The PDK used here is IHP SG13G2 with a modified .lib file: the timing, capacitance and power values were changed, while the .lef, .gds and wire RC files are unchanged. All results below are for the modified .lib, and differ from what the original PDK gives.

===== src/rtl/image_encrypter.sv =====
`default_nettype none
// ============================================================================
//  Module      : image_encrypter
//  Description : Walks a plaintext image in a synchronous ROM byte by byte,
//                encrypts each byte with a keyed LFSR keystream plus
//                ciphertext chaining, and writes it to an image RAM port.
//                Three cycles per byte (ADDR, DATA, WRITE).
//  Revision    : 1.0  initial release
// ============================================================================
module image_encrypter #(
  parameter int ADDR_W    = 15,
  parameter int IMG_BYTES = 19200
) (
  input  logic              clk,
  input  logic              rst,         // asynchronous, active-low
  input  logic              start,
  input  logic [7:0]        key,
  input  logic [7:0]        plain_data,
  output logic [ADDR_W-1:0] read_addr,
  output logic [ADDR_W-1:0] write_addr,
  output logic [7:0]        cipher_data,
  output logic              write_en,
  output logic              busy,
  output logic              done
);

  typedef enum logic [2:0] {
    S_IDLE  = 3'd0,
    S_ADDR  = 3'd1,
    S_DATA  = 3'd2,
    S_WRITE = 3'd3,
    S_DONE  = 3'd4
  } state_t;

  // Terminal index; computed at ADDR_W width so IMG_BYTES == 2**ADDR_W
  // compares against all-ones instead of overflowing.
  localparam logic [ADDR_W-1:0] LAST_IDX = ADDR_W'(IMG_BYTES - 1);

  state_t            state_q, state_d;
  // Only the rotate amount of the key is needed after the start edge; the
  // full key seeds the LFSR and the chain register directly at that edge.
  logic [2:0]        key_rot_q, key_rot_d;
  logic [7:0]        lfsr_q, lfsr_d;
  logic [7:0]        chain_q, chain_d;
  logic [ADDR_W-1:0] index_q, index_d;
  logic [ADDR_W-1:0] read_addr_q, read_addr_d;
  logic [ADDR_W-1:0] write_addr_q, write_addr_d;
  logic [7:0]        cipher_q, cipher_d;

  logic [7:0]        seed;
  logic [7:0]        mixed;
  logic [15:0]       mixed_dbl;
  logic [7:0]        cipher_next;

  // Keystream seed substitution and the per-byte cipher datapath.
  always_comb begin
    seed        = (key == 8'h00) ? 8'hA5 : key;
    mixed       = plain_data ^ lfsr_q;
    mixed_dbl   = {mixed, mixed} << key_rot_q;
    cipher_next = mixed_dbl[15:8] + chain_q;
  end

  // Next-state and datapath updates for the ADDR/DATA/WRITE byte loop.
  always_comb begin
    state_d      = state_q;
    key_rot_d    = key_rot_q;
    lfsr_d       = lfsr_q;
    chain_d      = chain_q;
    index_d      = index_q;
    read_addr_d  = read_addr_q;
    write_addr_d = write_addr_q;
    cipher_d     = cipher_q;
    case (state_q)
      S_IDLE, S_DONE: begin
        if (start) begin
          key_rot_d   = key[2:0];
          lfsr_d      = seed;
          chain_d     = key;
          index_d     = '0;
          read_addr_d = '0;
          state_d     = S_ADDR;
        end
      end
      S_ADDR: begin
        state_d = S_DATA;
      end
      S_DATA: begin
        cipher_d     = cipher_next;
        write_addr_d = index_q;
        chain_d      = cipher_next;
        lfsr_d       = {lfsr_q[6:0], lfsr_q[7] ^ lfsr_q[5] ^ lfsr_q[4] ^ lfsr_q[3]};
        state_d      = S_WRITE;
      end
      S_WRITE: begin
        if (index_q == LAST_IDX) begin
          state_d = S_DONE;
        end else begin
          index_d     = index_q + ADDR_W'(1);
          read_addr_d = index_q + ADDR_W'(1);
          state_d     = S_ADDR;
        end
      end
      default: state_d = S_IDLE;
    endcase
  end

  // State and datapath registers with asynchronous active-low clear.
  always_ff @(posedge clk or negedge rst) begin
    if (!rst) begin
      state_q      <= S_IDLE;
      key_rot_q    <= '0;
      lfsr_q       <= '0;
      chain_q      <= '0;
      index_q      <= '0;
      read_addr_q  <= '0;
      write_addr_q <= '0;
      cipher_q     <= '0;
    end else begin
      state_q      <= state_d;
      key_rot_q    <= key_rot_d;
      lfsr_q       <= lfsr_d;
      chain_q      <= chain_d;
      index_q      <= index_d;
      read_addr_q  <= read_addr_d;
      write_addr_q <= write_addr_d;
      cipher_q     <= cipher_d;
    end
  end

  // Status and strobe outputs decode directly from the state register.
  always_comb begin
    read_addr   = read_addr_q;
    write_addr  = write_addr_q;
    cipher_data = cipher_q;
    write_en    = (state_q == S_WRITE);
    busy        = (state_q == S_ADDR) || (state_q == S_DATA) || (state_q == S_WRITE);
    done        = (state_q == S_DONE);
  end

endmodule
`default_nettype wire

===== config.mk =====
export PLATFORM = ihp-sg13g2
export DESIGN_NAME = image_encrypter
export DESIGN_NICKNAME = d
export VERILOG_FILES = /design/src/rtl/image_encrypter.sv
export SDC_FILE = /design/constraint.sdc
export NUM_CORES = 1
export LEC_CHECK = 0
export BUFFER_PORTS_ARGS = -buffer_cell sg13g2_buf_2
export CAP_MARGIN = 20
export CORE_MARGIN = 35
export CORE_UTILIZATION = 40
export DETAILED_ROUTE_END_ITERATION = 12
export GPL_TIMING_DRIVEN = 0
export LIB_FILES = /design/modified/sg13g2_stdcell_typ_1p20V_25C.lib
export MAX_ROUTING_LAYER = Metal4
export SLEW_MARGIN = 5
export SYNTH_ARGS = -nofsm -noshare
export SYNTH_HDL_FRONTEND = slang
export SYNTH_SLANG_ARGS = --single-unit

===== constraint.sdc =====
create_clock -name clk -period 2.9 [get_ports clk]
set_input_delay 0.145 -clock clk [delete_from_list [all_inputs] [get_ports clk]]
set_output_delay 0.145 -clock clk [all_outputs]
set_load 0.005 [all_outputs]

===== ihp-sg13g2_excerpts/config.mk =====
# Excerpt of ihp-sg13g2/config.mk
# A value set with ?= is a default, which the design's own settings replace.
export DONT_USE_CELLS += \
sg13g2_lgcp_1 \
sg13g2_sighold \
sg13g2_slgcp_1 \
sg13g2_dfrbp_2
export CORE_MARGIN ?= 17.5
export PLACE_DENSITY ?= 0.65
export MIN_ROUTING_LAYER    ?= Metal2
export MAX_ROUTING_LAYER    ?= Metal5

===== ihp-sg13g2_excerpts/tech.lef =====
# Excerpt of ihp-sg13g2/lef/sg13g2_tech.lef
LAYER Metal2
  TYPE ROUTING ;
  DIRECTION VERTICAL ;
  PITCH 0.48 ;
  WIDTH 0.20 ;
END Metal2
LAYER Metal3
  TYPE ROUTING ;
  DIRECTION HORIZONTAL ;
  PITCH 0.42 ;
  WIDTH 0.20 ;
END Metal3
LAYER Metal4
  TYPE ROUTING ;
  DIRECTION VERTICAL ;
  PITCH 0.48 ;
  WIDTH 0.20 ;
END Metal4
LAYER Metal5
  TYPE ROUTING ;
  DIRECTION HORIZONTAL ;
  PITCH 0.42 ;
  WIDTH 0.20 ;
END Metal5
# Excerpt of ihp-sg13g2/lef/sg13g2_stdcell.lef
SITE CoreSite
  CLASS CORE ;
  SIZE 0.48 BY 3.78 ;
END CoreSite

===== ihp-sg13g2_excerpts/setRC.tcl =====
# Excerpt of ihp-sg13g2/setRC.tcl
# Resistance in kohm and capacitance in pF, per um of wire. Final timing uses extracted values instead.
set_layer_rc -layer Metal2 -resistance 2.53519E-03 -capacitance 1.69121E-04
set_layer_rc -layer Metal3 -resistance 1.54329E-03 -capacitance 1.82832E-04
set_layer_rc -layer Metal4 -resistance 6.31424E-04 -capacitance 1.66454E-04
set_layer_rc -layer Metal5 -resistance 6.84051E-04 -capacitance 8.57431E-05
set_wire_rc -signal -resistance 2.07259E-03 -capacitance 1.73072E-04
set_wire_rc -clock -resistance 2.48603E-03 -capacitance 1.44812E-04

===== ihp-sg13g2_excerpts/modified/cells.lib =====
/* modified .lib (not the original values) */
/* Excerpt of the modified library that the flow read. Cells: for some kinds of gate, the type with
   the most instances after synthesis of run 1. It also covers part of the worst setup path after
   synthesis of run 1. Delay tables are given for some arcs of that path, cut to the rows and
   columns near its slews and loads. Of an arc's conditions, only those that set its delay on the
   path are kept. Further tables are examples, with their first few index points only. Everything
   else is left out. */
/* /design/modified/sg13g2_stdcell_typ_1p20V_25C.lib (modified) */
library (sg13g2_stdcell_typ_1p20V_25C) {
  delay_model : table_lookup;
  capacitive_load_unit (1,pf);
  leakage_power_unit : "1pW";
  time_unit : "1ns";
  voltage_unit : "1V";
  input_threshold_pct_fall : 50;
  input_threshold_pct_rise : 50;
  nom_voltage : 1.2;
  output_threshold_pct_fall : 50;
  output_threshold_pct_rise : 50;
  slew_lower_threshold_pct_fall : 20;
  slew_lower_threshold_pct_rise : 20;
  slew_upper_threshold_pct_fall : 80;
  slew_upper_threshold_pct_rise : 80;
  power_lut_template (POWER_7x7ds1) {
    variable_1 : input_transition_time;
    variable_2 : total_output_net_capacitance;
  }
  lu_table_template (TIMING_DELAY_7x7ds1) {
    variable_1 : input_net_transition;
    variable_2 : total_output_net_capacitance;
  }
  power_lut_template (passive_POWER_7x1ds1) {
    variable_1 : input_transition_time;
  }
  cell (sg13g2_a21oi_1) {
    area : 9.072;
    cell_leakage_power : 145.386;
    pin (Y) {
      direction : "output";
      function : "!((A1*A2)+B1)";
    }
    pin (A1) {
      direction : "input";
      capacitance : 0.00204947;
    }
    pin (A2) {
      direction : "input";
      capacitance : 0.00207365;
    }
    pin (B1) {
      direction : "input";
      capacitance : 0.00195724;
    }
  }
  cell (sg13g2_a221oi_1) {
    area : 14.5152;
    pin (Y) {
      direction : "output";
      function : "!((A1*A2)+(B1*B2)+C1)";
      timing () {
        related_pin : "B1";
        timing_sense : negative_unate;
        timing_type : combinational;
        when : "(A1 * !A2 * B2 * !C1)";
        cell_rise (TIMING_DELAY_7x7ds1) {
          index_1 ("0.0186, 0.0966, 0.174");
          index_2 ("0.001, 0.0234");
          values ( \
            "0.0878008, 0.272533", \
            "0.112337, 0.299874", \
            "0.130259, 0.323764" \
          );
        }
      }
    }
    pin (A1) {
      direction : "input";
      capacitance : 0.00201725;
    }
    pin (A2) {
      direction : "input";
      capacitance : 0.00204168;
    }
    pin (B1) {
      direction : "input";
      capacitance : 0.00198868;
    }
    pin (B2) {
      direction : "input";
      capacitance : 0.002054;
    }
    pin (C1) {
      direction : "input";
      capacitance : 0.00194201;
    }
  }
  cell (sg13g2_and2_1) {
    area : 9.072;
    cell_leakage_power : 177.517;
    pin (X) {
      direction : "output";
      function : "(A*B)";
    }
    pin (A) {
      direction : "input";
      capacitance : 0.00177979;
    }
    pin (B) {
      direction : "input";
      capacitance : 0.00177528;
    }
  }
  cell (sg13g2_and3_2) {
    area : 12.7008;
    pin (X) {
      direction : "output";
      function : "(A*B*C)";
      timing () {
        related_pin : "B";
        timing_sense : positive_unate;
        timing_type : combinational;
        cell_rise (TIMING_DELAY_7x7ds1) {
          index_1 ("0.0966, 0.174");
          index_2 ("0.001, 0.0468");
          values ( \
            "0.170478, 0.269653", \
            "0.199222, 0.300031" \
          );
        }
      }
    }
    pin (A) {
      direction : "input";
      capacitance : 0.00178812;
    }
    pin (B) {
      direction : "input";
      capacitance : 0.00176677;
    }
    pin (C) {
      direction : "input";
      capacitance : 0.00176949;
    }
  }
  cell (sg13g2_buf_1) {
    area : 7.2576;
    cell_leakage_power : 156.65;
    pin (X) {
      direction : "output";
      function : "A";
    }
    pin (A) {
      direction : "input";
      capacitance : 0.00158437;
    }
  }
  cell (sg13g2_buf_8) {
    area : 23.5872;
    pin (X) {
      direction : "output";
      function : "A";
      timing () {
        related_pin : "A";
        timing_sense : positive_unate;
        timing_type : combinational;
        cell_fall (TIMING_DELAY_7x7ds1) {
          index_1 ("0.0186, 0.0966");
          index_2 ("0.001, 0.1872");
          values ( \
            "0.0699753, 0.142728", \
            "0.11122, 0.185316" \
          );
        }
      }
    }
    pin (A) {
      direction : "input";
      capacitance : 0.00599605;
    }
  }
  cell (sg13g2_dfrbpq_1) {
    area : 48.9888;
    cell_leakage_power : 622.83;
    pin (Q) {
      direction : "output";
      function : "IQ";
      timing () {
        related_pin : "CLK";
        timing_sense : non_unate;
        timing_type : rising_edge;
        cell_fall (TIMING_DELAY_7x7ds1) {
          index_1 ("0.0186, 0.0966");
          index_2 ("0.001, 0.0234");
          values ( \
            "0.157371, 0.2133", \
            "0.195732, 0.25179" \
          );
        }
      }
    }
    pin (CLK) {
      direction : "input";
      capacitance : 0.00199417;
      internal_power () {
        rise_power (passive_POWER_7x1ds1) {
          index_1 ("0.0186, 0.0966, 0.174");
          values ( \
            "0.0138085, 0.0133256, 0.0133586" \
          );
        }
      }
    }
    pin (D) {
      direction : "input";
      capacitance : 0.00102213;
    }
    pin (RESET_B) {
      direction : "input";
      capacitance : 0.0036624;
    }
    ff (IQ,IQN) {
      clear : "RESET_B'";
      clocked_on : "CLK";
      next_state : "D";
    }
  }
  cell (sg13g2_inv_1) {
    area : 5.4432;
    cell_leakage_power : 72.4537;
    pin (Y) {
      direction : "output";
      function : "!(A)";
      timing () {
        related_pin : "A";
        timing_sense : negative_unate;
        timing_type : combinational;
        cell_rise (TIMING_DELAY_7x7ds1) {
          index_1 ("0.0186, 0.0966");
          index_2 ("0.001, 0.0234, 0.039");
          values ( \
            "0.0160405, 0.0662196, 0.0999469", \
            "0.0310701, 0.0993556, 0.134427" \
          );
        }
      }
    }
    pin (A) {
      direction : "input";
      capacitance : 0.0028101;
    }
  }
  cell (sg13g2_mux2_1) {
    area : 18.144;
    cell_leakage_power : 182.291;
    pin (X) {
      direction : "output";
      function : "(!S*A0)+(S*A1)";
      internal_power () {
        related_pin : "S";
        rise_power (POWER_7x7ds1) {
          index_1 ("0.0186, 0.0966");
          index_2 ("0.001, 0.0234");
          values ( \
            "0.00934907, 0.00974109", \
            "0.00925499, 0.00962713" \
          );
        }
      }
    }
    pin (A0) {
      direction : "input";
      capacitance : 0.00211322;
    }
    pin (A1) {
      direction : "input";
      capacitance : 0.0021923;
    }
    pin (S) {
      direction : "input";
      capacitance : 0.00383824;
    }
  }
  cell (sg13g2_mux4_1) {
    area : 38.1024;
    pin (X) {
      direction : "output";
      function : "(A0*(!S0*!S1))+(A1*(S0*!S1))+(A2*(!S0*S1))+(A3*(S0*S1))";
      timing () {
        related_pin : "A3";
        timing_sense : positive_unate;
        timing_type : combinational;
        cell_fall (TIMING_DELAY_7x7ds1) {
          index_1 ("0.0186, 0.0966");
          index_2 ("0.001, 0.0234");
          values ( \
            "0.161347, 0.237436", \
            "0.190094, 0.26605" \
          );
        }
      }
    }
    pin (A0) {
      direction : "input";
      capacitance : 0.00211462;
    }
    pin (A1) {
      direction : "input";
      capacitance : 0.0020974;
    }
    pin (A2) {
      direction : "input";
      capacitance : 0.0021136;
    }
    pin (A3) {
      direction : "input";
      capacitance : 0.00216054;
    }
    pin (S0) {
      direction : "input";
      capacitance : 0.00626907;
    }
    pin (S1) {
      direction : "input";
      capacitance : 0.00381372;
    }
  }
  cell (sg13g2_nand2_1) {
    area : 7.2576;
    cell_leakage_power : 102.369;
    pin (Y) {
      direction : "output";
      function : "!(A*B)";
    }
    pin (A) {
      direction : "input";
      capacitance : 0.00202015;
    }
    pin (B) {
      direction : "input";
      capacitance : 0.00208468;
    }
  }
  cell (sg13g2_nand4_1) {
    area : 10.8864;
    pin (Y) {
      direction : "output";
      function : "!(A*B*C*D)";
      timing () {
        related_pin : "D";
        timing_sense : negative_unate;
        timing_type : combinational;
        cell_fall (TIMING_DELAY_7x7ds1) {
          index_1 ("0.0186, 0.0966");
          index_2 ("0.001, 0.0234");
          values ( \
            "0.106184, 0.333939", \
            "0.139256, 0.371181" \
          );
        }
      }
    }
    pin (A) {
      direction : "input";
      capacitance : 0.00200972;
    }
    pin (B) {
      direction : "input";
      capacitance : 0.00210724;
    }
    pin (C) {
      direction : "input";
      capacitance : 0.00212035;
    }
    pin (D) {
      direction : "input";
      capacitance : 0.00209954;
    }
  }
  cell (sg13g2_nor2_1) {
    area : 7.2576;
    cell_leakage_power : 58.0465;
    pin (Y) {
      direction : "output";
      function : "!(A+B)";
      timing () {
        related_pin : "A";
        timing_sense : negative_unate;
        timing_type : combinational;
        cell_rise (TIMING_DELAY_7x7ds1) {
          index_1 ("0.0186, 0.0966");
          index_2 ("0.001, 0.0234, 0.039");
          values ( \
            "0.0322999, 0.133146, 0.202276", \
            "0.0505202, 0.157111, 0.226473" \
          );
        }
      }
    }
    pin (A) {
      direction : "input";
      capacitance : 0.00246295;
    }
    pin (B) {
      direction : "input";
      capacitance : 0.00236444;
    }
  }
  cell (sg13g2_o21ai_1) {
    area : 9.072;
    cell_leakage_power : 163.366;
    pin (Y) {
      direction : "output";
      function : "!((A1+A2)*B1)";
      timing () {
        related_pin : "A2";
        timing_sense : negative_unate;
        timing_type : combinational;
        cell_rise (TIMING_DELAY_7x7ds1) {
          index_1 ("0.0966, 0.174");
          index_2 ("0.001, 0.0234");
          values ( \
            "0.109872, 0.31499", \
            "0.135678, 0.358494" \
          );
        }
      }
    }
    pin (A1) {
      direction : "input";
      capacitance : 0.00252866;
    }
    pin (A2) {
      direction : "input";
      capacitance : 0.00250545;
    }
    pin (B1) {
      direction : "input";
      capacitance : 0.00240722;
    }
  }
  cell (sg13g2_or4_1) {
    area : 14.5152;
    cell_leakage_power : 155.136;
    pin (X) {
      direction : "output";
      function : "(A+B+C+D)";
      timing () {
        related_pin : "A";
        timing_sense : positive_unate;
        timing_type : combinational;
        cell_rise (TIMING_DELAY_7x7ds1) {
          index_1 ("0.0186, 0.0966");
          index_2 ("0.001, 0.0234");
          values ( \
            "0.0520135, 0.105637", \
            "0.0851851, 0.138691" \
          );
        }
      }
    }
    pin (A) {
      direction : "input";
      capacitance : 0.00199264;
    }
    pin (B) {
      direction : "input";
      capacitance : 0.00192281;
    }
    pin (C) {
      direction : "input";
      capacitance : 0.00189758;
    }
    pin (D) {
      direction : "input";
      capacitance : 0.00183436;
    }
  }
  cell (sg13g2_xnor2_1) {
    area : 14.5152;
    cell_leakage_power : 237.616;
    pin (Y) {
      direction : "output";
      function : "!(A^B)";
      timing () {
        related_pin : "B";
        timing_sense : positive_unate;
        timing_type : combinational;
        when : "A";
        cell_rise (TIMING_DELAY_7x7ds1) {
          index_1 ("0.0186, 0.0966, 0.174");
          index_2 ("0.001, 0.0234");
          values ( \
            "0.0633069, 0.125453", \
            "0.0933078, 0.156856", \
            "0.113161, 0.177541" \
          );
        }
      }
      internal_power () {
        related_pin : "B";
        rise_power (POWER_7x7ds1) {
          index_1 ("0.0186, 0.0966, 0.174");
          index_2 ("0.001, 0.0234, 0.039");
          values ( \
            "0.00588645, 0.00586198, 0.00572844", \
            "0.00563693, 0.00575359, 0.00572524", \
            "0.00564106, 0.0057639, 0.00572321" \
          );
        }
      }
    }
    pin (A) {
      direction : "input";
      capacitance : 0.00382282;
    }
    pin (B) {
      direction : "input";
      capacitance : 0.00346005;
    }
  }
}

Results with the modified .lib:
* Word-level counts from Yosys, hierarchy flattened
Index checks and enable logic that the tools add are counted.
Cells by class: reduce and logical (&&, ||, !) cells 10, eq/ne operators 7, bitwise gates (word level) 4, $add $sub $neg 2, shifts and indexed selects 1, mux-type cells 11
Operators by type and width (number):
- 8-bit one-hot mux with 2 select lines | 2
- 15-bit two-way mux | 2
- 15-bit one-hot mux with 2 select lines | 1
- 8-bit two-way mux | 3
- 16-bit by 3-bit << shifter with 16-bit output | 1
- 15-bit by 1-bit adder with 15-bit output (second input constant) | 1
- 15-bit == test (second input constant) | 1
- 3-bit one-hot mux with 4 select lines | 1
- 8-bit adder | 1
- 8-bit logical NOT | 1
- 8-bit XOR | 1
- 3-bit by 2-bit == test with 1-bit output (second input constant) | 2
- 3-bit two-way mux | 2
- 2-bit != test (second input constant) | 2
- 2-bit AND reduction | 2
- 2-bit nonzero test | 2
- 3-bit by 1-bit == test with 1-bit output (second input constant) | 1
- 3-bit == test (second input constant) | 1
- 3-bit logical NOT | 1
- 3-bit AND reduction | 1
- 1-bit XOR | 3
- 1-bit logical OR | 2
- 2-bit OR reduction | 1
Word-level totals: word-level logic and storage cells 42, output and inout bits 41, bits of input ports 19, bits in registers 60

* Logic depth before layout (Yosys ltp)
Gate-level depths: netlist of run 1.
word-level depth 4, mapped depth 12, mapped depth without buffers 9

* Least setup slack after synthesis of run 1
OpenSTA, ideal clock, no wires.
path kind reg2reg, start point register lfsr_q[4], end point register chain_q[5], clock period less this slack 1533 ps, arrival 1396 ps, stages on the path, launching flop included 11, path buffers 1, slack 1367 ps, path through dfrbpq_1 -> buf_8 -> xor2_1 -> mux4_1 -> nand4_1 -> nand4_1 -> o21ai_1 -> and3_2 -> xnor2_1 -> o21ai_1 -> a221oi_1
On the way: cells in the longest elaborated chain, start to end 4
Ends and longest elaborated chain:
- start: declaration | RTL line 43 | logic [7:0] lfsr_q, lfsr_d;
- start signal: assignment | RTL line 121 | lfsr_q <= lfsr_d;
- 8-bit XOR | RTL line 58 | mixed = plain_data ^ lfsr_q;
- 16-bit by 3-bit << shifter with 16-bit output | RTL line 59 | mixed_dbl = {mixed, mixed} << key_rot_q;
- 8-bit adder | RTL line 60 | cipher_next = mixed_dbl[15:8] + chain_q;
- 8-bit one-hot mux with 2 select lines | RTL line 73 | case (state_q)
- end signal: assignment | RTL line 122 | chain_q <= chain_d;
- end: declaration | RTL line 44 | logic [7:0] chain_q, chain_d;
Every way passes these cells. A chain may end at the register's enable or synchronous reset.

* Worst setup path after layout of run 1
start point register key_rot_q[2], end point register cipher_q[5] (netlist: cipher_data[5])
On the way: cells in the longest elaborated chain, start to end 2
Ends and longest elaborated chain:
- start: declaration | RTL line 42 | logic [2:0] key_rot_q, key_rot_d;
- start signal: assignment | RTL line 120 | key_rot_q <= key_rot_d;
- 16-bit by 3-bit << shifter with 16-bit output | RTL line 59
- 8-bit adder | RTL line 60
- end signal: assignment | RTL line 126 | cipher_q <= cipher_d;
- end: declaration | RTL line 48 | logic [7:0] cipher_q, cipher_d;
Every way passes these cells.

* Use of the excerpt's cells after synthesis of run 1
Cells by type:
- dfrbpq_1 | number 60, area of all instances 2939.3 µm²
- nor2_1 | number 36, area of all instances 261.3 µm²
- o21ai_1 | number 35, area of all instances 317.5 µm²
- nand2_1 | number 35, area of all instances 254.0 µm²
- mux2_1 | number 30, area of all instances 544.3 µm²
- xnor2_1 | number 28, area of all instances 406.4 µm²
- buf_1 | number 21, area of all instances 152.4 µm²
- a21oi_1 | number 15, area of all instances 136.1 µm²
- inv_1 | number 13, area of all instances 70.8 µm²
- mux4_1 | number 10, area of all instances 381.0 µm²
- and2_1 | number 10, area of all instances 90.7 µm²
- a221oi_1 | number 8, area of all instances 116.1 µm²
- nand4_1 | number 5, area of all instances 54.4 µm²
- buf_8 | number 2, area of all instances 47.2 µm²
- or4_1 | number 2, area of all instances 29.0 µm²
- and3_2 | number 1, area of all instances 12.7 µm²
- types not in the excerpt (16) | number 75, area of all instances 881.7 µm²
- total | number 386, area of all instances 6695.1 µm²

* Cell delays on the worst setup path before layout of run 1
OpenSTA, ideal clock, no wires.
Launch: path kind reg2reg, clock arrival at the launching flip-flop 0.0000 ns
Arc by arc:
- dfrbpq_1 | pins CLK -> Q, edges rise -> fall, slew at the input 0.0000 ns, fanout 1, load 0.0059 pF, arc delay 0.1604 ns
- buf_8 | pins A -> X, edges fall -> fall, slew at the input 0.0291 ns, fanout 5, load 0.0152 pF, arc delay 0.0811 ns
- xor2_1 | pins A -> X, edges fall -> fall, slew at the input 0.0241 ns, fanout 3, load 0.0066 pF, arc delay 0.0976 ns
- mux4_1 | pins A3 -> X, edges fall -> fall, slew at the input 0.0546 ns, fanout 5, load 0.0106 pF, arc delay 0.2073 ns
- nand4_1 | pins C -> Y, edges fall -> rise, slew at the input 0.0581 ns, fanout 2, load 0.0040 pF, arc delay 0.0751 ns
- nand4_1 | pins D -> Y, edges rise -> fall, slew at the input 0.0597 ns, fanout 2, load 0.0047 pF, arc delay 0.1619 ns
- o21ai_1 | pins A2 -> Y, edges fall -> rise, slew at the input 0.1268 ns, fanout 2, load 0.0040 pF, arc delay 0.1482 ns
- and3_2 | pins B -> X, edges rise -> rise, slew at the input 0.1142 ns, fanout 3, load 0.0076 pF, arc delay 0.1913 ns
- xnor2_1 | pins B -> Y, edges rise -> rise, slew at the input 0.0492 ns, fanout 3, load 0.0079 pF, arc delay 0.0945 ns
- o21ai_1 | pins A2 -> Y, edges rise -> fall, slew at the input 0.0918 ns, fanout 1, load 0.0020 pF, arc delay 0.0823 ns
- a221oi_1 | pins B1 -> Y, edges fall -> rise, slew at the input 0.0466 ns, fanout 1, load 0.0010 pF, arc delay 0.0967 ns
At the end point: arrival 1.3964 ns, required time 2.7634 ns, slack 1.3670 ns

Results with the modified .lib:
==> impl_metrics.ini, run 1 <==
[critical_path]
required_ps = 3090
critical_path_class = register to register
critPathArrivalTime_ps = 2060
endpoint_kind = register
critPathMaxFanout = 8
critPathLaunchType = register

[global_routing]
grt.total_usage = 0.0677
grt_max_degree = 17
grt-ovfl-total = 0
antenna_found_initial = 0
grt_pass1_wl_mm = 21.7
grt_pass1_vias = 3166

[power_and_ir_drop]
p_sw_w = 0.00123
p_sw_frac = 0.283
p_seq_frac = 0.445
comb_power_share = 0.439
p_leak_nw = 451
intPower_w = 0.00313
vdd_drop_max_mv = 13.1
power_density_mw_per_mm2 = 556
pwr-share-clk = 0.116

[drt]
vias_per_cell = 6.10
ant_nets = 0
wl_per_cell_microns = 28.9
vias = 2987
drtIter0Drc = 125
drc = 0
dr.pass1.iters = 4
wirelength_mm = 14.2

[min_path]
worst_hold_path_type = primary input to register

[sta]
period_share = 0.645
slew_violations = 0
worstMarginPinSlew_ps = 247
rsz0062_at_grt = false
finalSetupViolCount = 0
skew_ps = 5.73
clock.fmax_mhz = 535
setup_tns_ps = 0
slew_headroom = 0.902
post-route-min-period_ps = 1870
drv_fanout = 1
hold_viol = 0

[status]
violations = max-fanout violations
outcome = finished, violations left

[final_layout]
layout_commonest_cell = buf_2
nNetsFinal = 507
final_cell_mix = buf_2 (76), dfrbpq_1 (60), buf_1 (43)
area_growth_pct = 17.3
diodes = 0
post-route-util = 0.487
num-fill-cells = 951
layout-drive-gt1-share = 0.206

[synthesis]
synth_top_area_cell = dfrbpq_1
yosysUniqueCellTypes = 32
syn_nets = 405
synth_top_area_share = 0.439
yosysWarnings = 1
synth.area.top_cells = dfrbpq_1 (44%), mux2_1 (8.1%), xnor2_1 (6.1%)
ys_seq_area_frac = 0.439
synth_area_sq_mm = 0.00670
syn_area_per_cell_sq_um = 17.3
syn_inst = 386
synth_seq_cells = 60

[floorplanning]
taps = 0
die-area_sq_mm = 0.0398
die_x_microns = 199
num_rows = 33
start_util = 0.416
fp.dieH_microns = 199
io_pins = 60
coreArea_sq_mm = 0.0161

[clock_tree]
cts_made_buffers = 17
cts_setup_buffers = 0
cts_max_path_buffers = 2
clkSinkCount = 60
cts_root_buf = buf_4
cts_hold_buf = 1
cts_resized = 0
clk_latency_ps = 330
cts_tree = built
cts.clk_slew.worst_paths_ps = 30
ctsHtreeMaxLevel = 4

[placed_design]
io_buffers = 59
dp_hpwl_mm = 11.4
gp_congestion = 0.611

[job]
drv_cap = 0
[layout make-up]
cell class,instances,area [sq um],area share
multi-input cells,276,3350,0.427
plain buffers,37,332,0.0423
clock buffers,21,428,0.0545
repair buffers,83,728,0.0927
inverters,13,70.8,0.00901
flip-flops and latches,60,2940,0.374
[registers in the layout, indices dropped and copies added, names as in the netlist]
| register | flops |
|---|---|
| read_addr | 15 |
| write_addr | 15 |
| chain_q | 8 |
| cipher_data | 8 |
| lfsr_q | 8 |
| key_rot_q | 3 |
| state_q | 3 |
[cells in the mapped netlist]
master and number:
a21oi_1 15, a22oi_1 2, and2_1 10, xnor2_1 28, buf_2 13, nand2_1 35
mux4_1 10, and4_1 3, mux2_1 30, buf_1 21, buf_8 2, xor2_1 21
inv_1 13, nor4_1 2, dfrbpq_1 60, nor3_1 1, nor2_1 36, nand3_1 8
and3_2 1, o21ai_1 35, and3_1 2, nor2b_1 3, nand4_1 5, nand2b_1 6
or2_1 2, or4_1 2, a21o_1 5, buf_4 1, nand3b_1 2, mux2_2 2
nand2_2 2, a221oi_1 8
[metal layers]
metal	track usage	wire length (microns)	up-vias
Metal2	0.122	7790	1353
Metal3	0.0782	6200	49
Metal4	0	182	0
Metal5	-	0	-
Metal1	-	-	1585
[per-stage QoR]
step | hold WS [ps] | setup WS [ps] | std cells | cell area, sq um | total power [W]
global placement | 255 | 1140 | 445 | 7230 | 0.00379
detailed placement | 272 | 1040 | 467 | 7390 | 0.00387
CTS | 3.12 | 1030 | 489 | 7830 | 0.00438
global route | 15.6 | 883 | 490 | 7850 | 0.00466
floorplan | 237 | 1370 | 386 | 6700 | 0.00336
finish | 26.9 | 1030 | 490 | 7850 | 0.00436
[path summary, 6_finish.rpt]
| kind | start | end | slack [ps] | depth (start not counted) |
|---|---|---|---|---|
| max | key_rot_q[2] | cipher_data[5] | 1030 | 11 |
| min | key[4] | chain_q[4] | 30 | 3 |
| max reg2reg | key_rot_q[2] | cipher_data[5] | 1030 | 11 |
| min reg2reg | state_q[2] | state_q[1] | 270 | 1 |
| max in group asynchronous | rst | lfsr_q[1] | 2240 | 4 |
| min in group asynchronous | rst | cipher_data[6] | 310 | 3 |
[power groups by stage]
| stage | logic, W | clock network [W] | registers (W) |
|---|---|---|---|
| 3_3_place_gp | 0.00184 | 0 | 0.00195 |
| 4_1_cts | 0.00192 | 0.000517 | 0.00194 |
| 2_1_floorplan | 0.00142 | 0 | 0.00194 |
| 6_report | 0.00192 | 0.000506 | 0.00194 |
| 5_1_grt | 0.00216 | 0.000545 | 0.00196 |
| 3_5_place_dp | 0.00191 | 0 | 0.00196 |
[critical path: stages (launching register included)]
cell	delay, ps
dfrbpq_1	170
buf_2	120
buf_2	130
buf_1	190
mux2_1	200
mux4_1	240
a221oi_1	110
o21ai_1	100
and3_2	130
xnor2_1	110
xnor2_1	130
o21ai_1	110
[logic make-up after synthesis]
kind of cell,after synthesis,share of synthesized area
AND/OR/NAND/NOR,120,0.153
AO/OA/AOI/OAI,65,0.0978
flip-flops,60,0.439
buffers and inverters,50,0.0602
XOR/XNOR,49,0.106
multiplexers,42,0.144
(Power assumes the default switching activity.)
==> run 2, diff against run 1 <==
==> constraint.sdc (replaced) <==
create_clock -name clk -period 1.8 [get_ports clk]
set_input_delay 0.09 -clock clk [delete_from_list [all_inputs] [get_ports clk]]
set_output_delay 0.09 -clock clk [all_outputs]
set_load 0.005 [all_outputs]
Results with the modified .lib:
==> run 2 against run 1 <==
Compared with the run above: the flow finishes with violations (max-fanout violations, negative setup slack); clock-buffer cell count unchanged; sequential share of layout area decreased by 0.90 points; largest cell class unchanged; clock power increased by 61%; utilization increased by 1.3 points; global-route usage about the same; sequential power increased by 62%; cell area increased by 2.7%; critical endpoint is now chain_q[7]; via count increased by 4.3%.
==> impl_metrics.ini, run 2 (synthesis gave the netlist of run 1 again) <==
[critical_path]
ff2ff_setup_slack_ps = -20
critPathArrivalTime_ps = 2010
r2r_end = chain_q[7]
required_ps = 1990
critPathLaunchType = register
endpoint_kind = register
critical_path_class = register to register
setup.worst_path.start = lfsr_q[5]
r2r_cells = 11
rr_startpoint = lfsr_q[5]
endpoint = chain_q[7]
critPathMaxFanout = 5

[sta]
clock.fmax_mhz = 550
slew_violations = 0
period_share = 1.01
drv_fanout = 1
setup_ws_ps = -17.9
rsz0062_at_grt = true
skew_ps = 5.65
worstMarginPinSlew_ps = 249
finalSetupViolCount = 3
hold_viol = 0
post-route-min-period_ps = 1820
slew_headroom = 0.901

[power_and_ir_drop]
p_leak_nw = 447
power_density_mw_per_mm2 = 889
vdd_drop_max_mv = 13.1

[final_layout]
layout_commonest_cell = buf_2
num-fill-cells = 939
post-route-util = 0.500
final_cell_mix = buf_2 (78), buf_1 (58), dfrbpq_1 (57)
area_growth_pct = 20.4
diodes = 0
nNetsFinal = 528
layout-drive-gt1-share = 0.213
design_area_sq_mm = 0.00806
layoutNonFillerInstCount = 511

[clock_tree]
cts_tree = built
cts_root_buf = buf_4
clkSinkCount = 60
cts_made_buffers = 17
clk_latency_ps = 330
ctsHtreeMaxLevel = 4
cts_max_path_buffers = 2
cts.clk_slew.worst_paths_ps = 30

[job]
drv_cap = 0

[floorplanning]
taps = 0
num_rows = 33
die_x_microns = 199
coreArea_sq_mm = 0.0161
die-area_sq_mm = 0.0398
io_pins = 60
start_util = 0.416
fp.dieH_microns = 199

[global_routing]
grt_pass1_vias = 3189
grt_pass1_wl_mm = 21.8
grt.total_usage = 0.0679
antenna_found_initial = 0
grt_max_degree = 17
grt-ovfl-total = 0

[status]
violations = max-fanout violations, negative setup slack
outcome = finished, violations left

[drt]
wl_per_cell_microns = 28.4
wirelength_mm = 14.5
ant_nets = 0
vias_per_cell = 6.10
dr.pass1.iters = 4
vias = 3116
drc = 0
drtIter0Drc = 181

[placed_design]
dp_slack_ps = -60.8
dpl.cell_count = 467
postPlaceCellArea_sq_mm = 0.00739
dp_hpwl_mm = 11.4
gp_congestion = 0.611
io_buffers = 59

[min_path]
worst_hold_path_type = primary input to register
-- run 2: routing by layer --
metal	part of all wire	up-vias	wire [microns]	GRT usage
Metal3	0.43	62	6320	0.0780
Metal5	0	-	0	-
Metal2	0.54	1433	7910	0.123
Metal4	0.021	0	309	0
Metal1	-	1621	-	-
-- run 2: layout make-up --
type | count | area [sq um] | area share
inverters | 13 | 72.6 | 0.00900
flip-flops and latches | 60 | 2940 | 0.365
repair buffers | 107 | 947 | 0.118
multi-input cells | 276 | 3360 | 0.417
plain buffers | 34 | 305 | 0.0378
clock buffers | 21 | 428 | 0.0531
-- run 2: worst min path at each step --
stage               start          to  cells after the start
2_1_floorplan       start  state_q[2]                      1
3_3_place_gp   state_q[2]  state_q[1]                      1
3_5_place_dp   state_q[2]  state_q[1]                      1
4_1_cts            key[6]   lfsr_q[6]                      3
5_1_grt            key[6]  chain_q[6]                      4
6_report           key[6]   lfsr_q[6]                      3
-- run 2: what timing repair did --
action / in CTS / in global routing
pin swaps: 1 / 22
setup buffers: 1 / 19
endpoints found under the hold margin: 7 / 0
cloned: 0 / 0
setup endpoints to repair: 2 / 9
hold buffers: 6 / 0
resized for setup: 1 / 9
-- run 2: stage by stage --
step	hold WS, ps	TNS, ps	total power (W)
6_report	67.7	-26.9	0.00716
2_1_floorplan	182	0	0.00541
3_3_place_gp	255	0	0.00610
3_5_place_dp	272	-87.7	0.00623
4_1_cts	50.3	0	0.00707
5_1_grt	46.5	-827	0.00765
-- run 2: report_power, final --
group / internal (W) / switching, W
Combinational: 0.00160 / 0.00159
Clock: 0.000502 / 0.000314
Sequential: 0.00301 / 0.000139
Total: 0.00511 / 0.00205
-- run 2: worst max-delay path: stages (launching register included) --
cell and delay [ps]:
dfrbpq_1 180, buf_8 90, xor2_1 110, mux4_1 250
nand4_1 90, nand4_1 190, o21ai_1 180, and3_2 210
buf_1 90, a21oi_2 30, o21ai_1 130, nand3_1 120
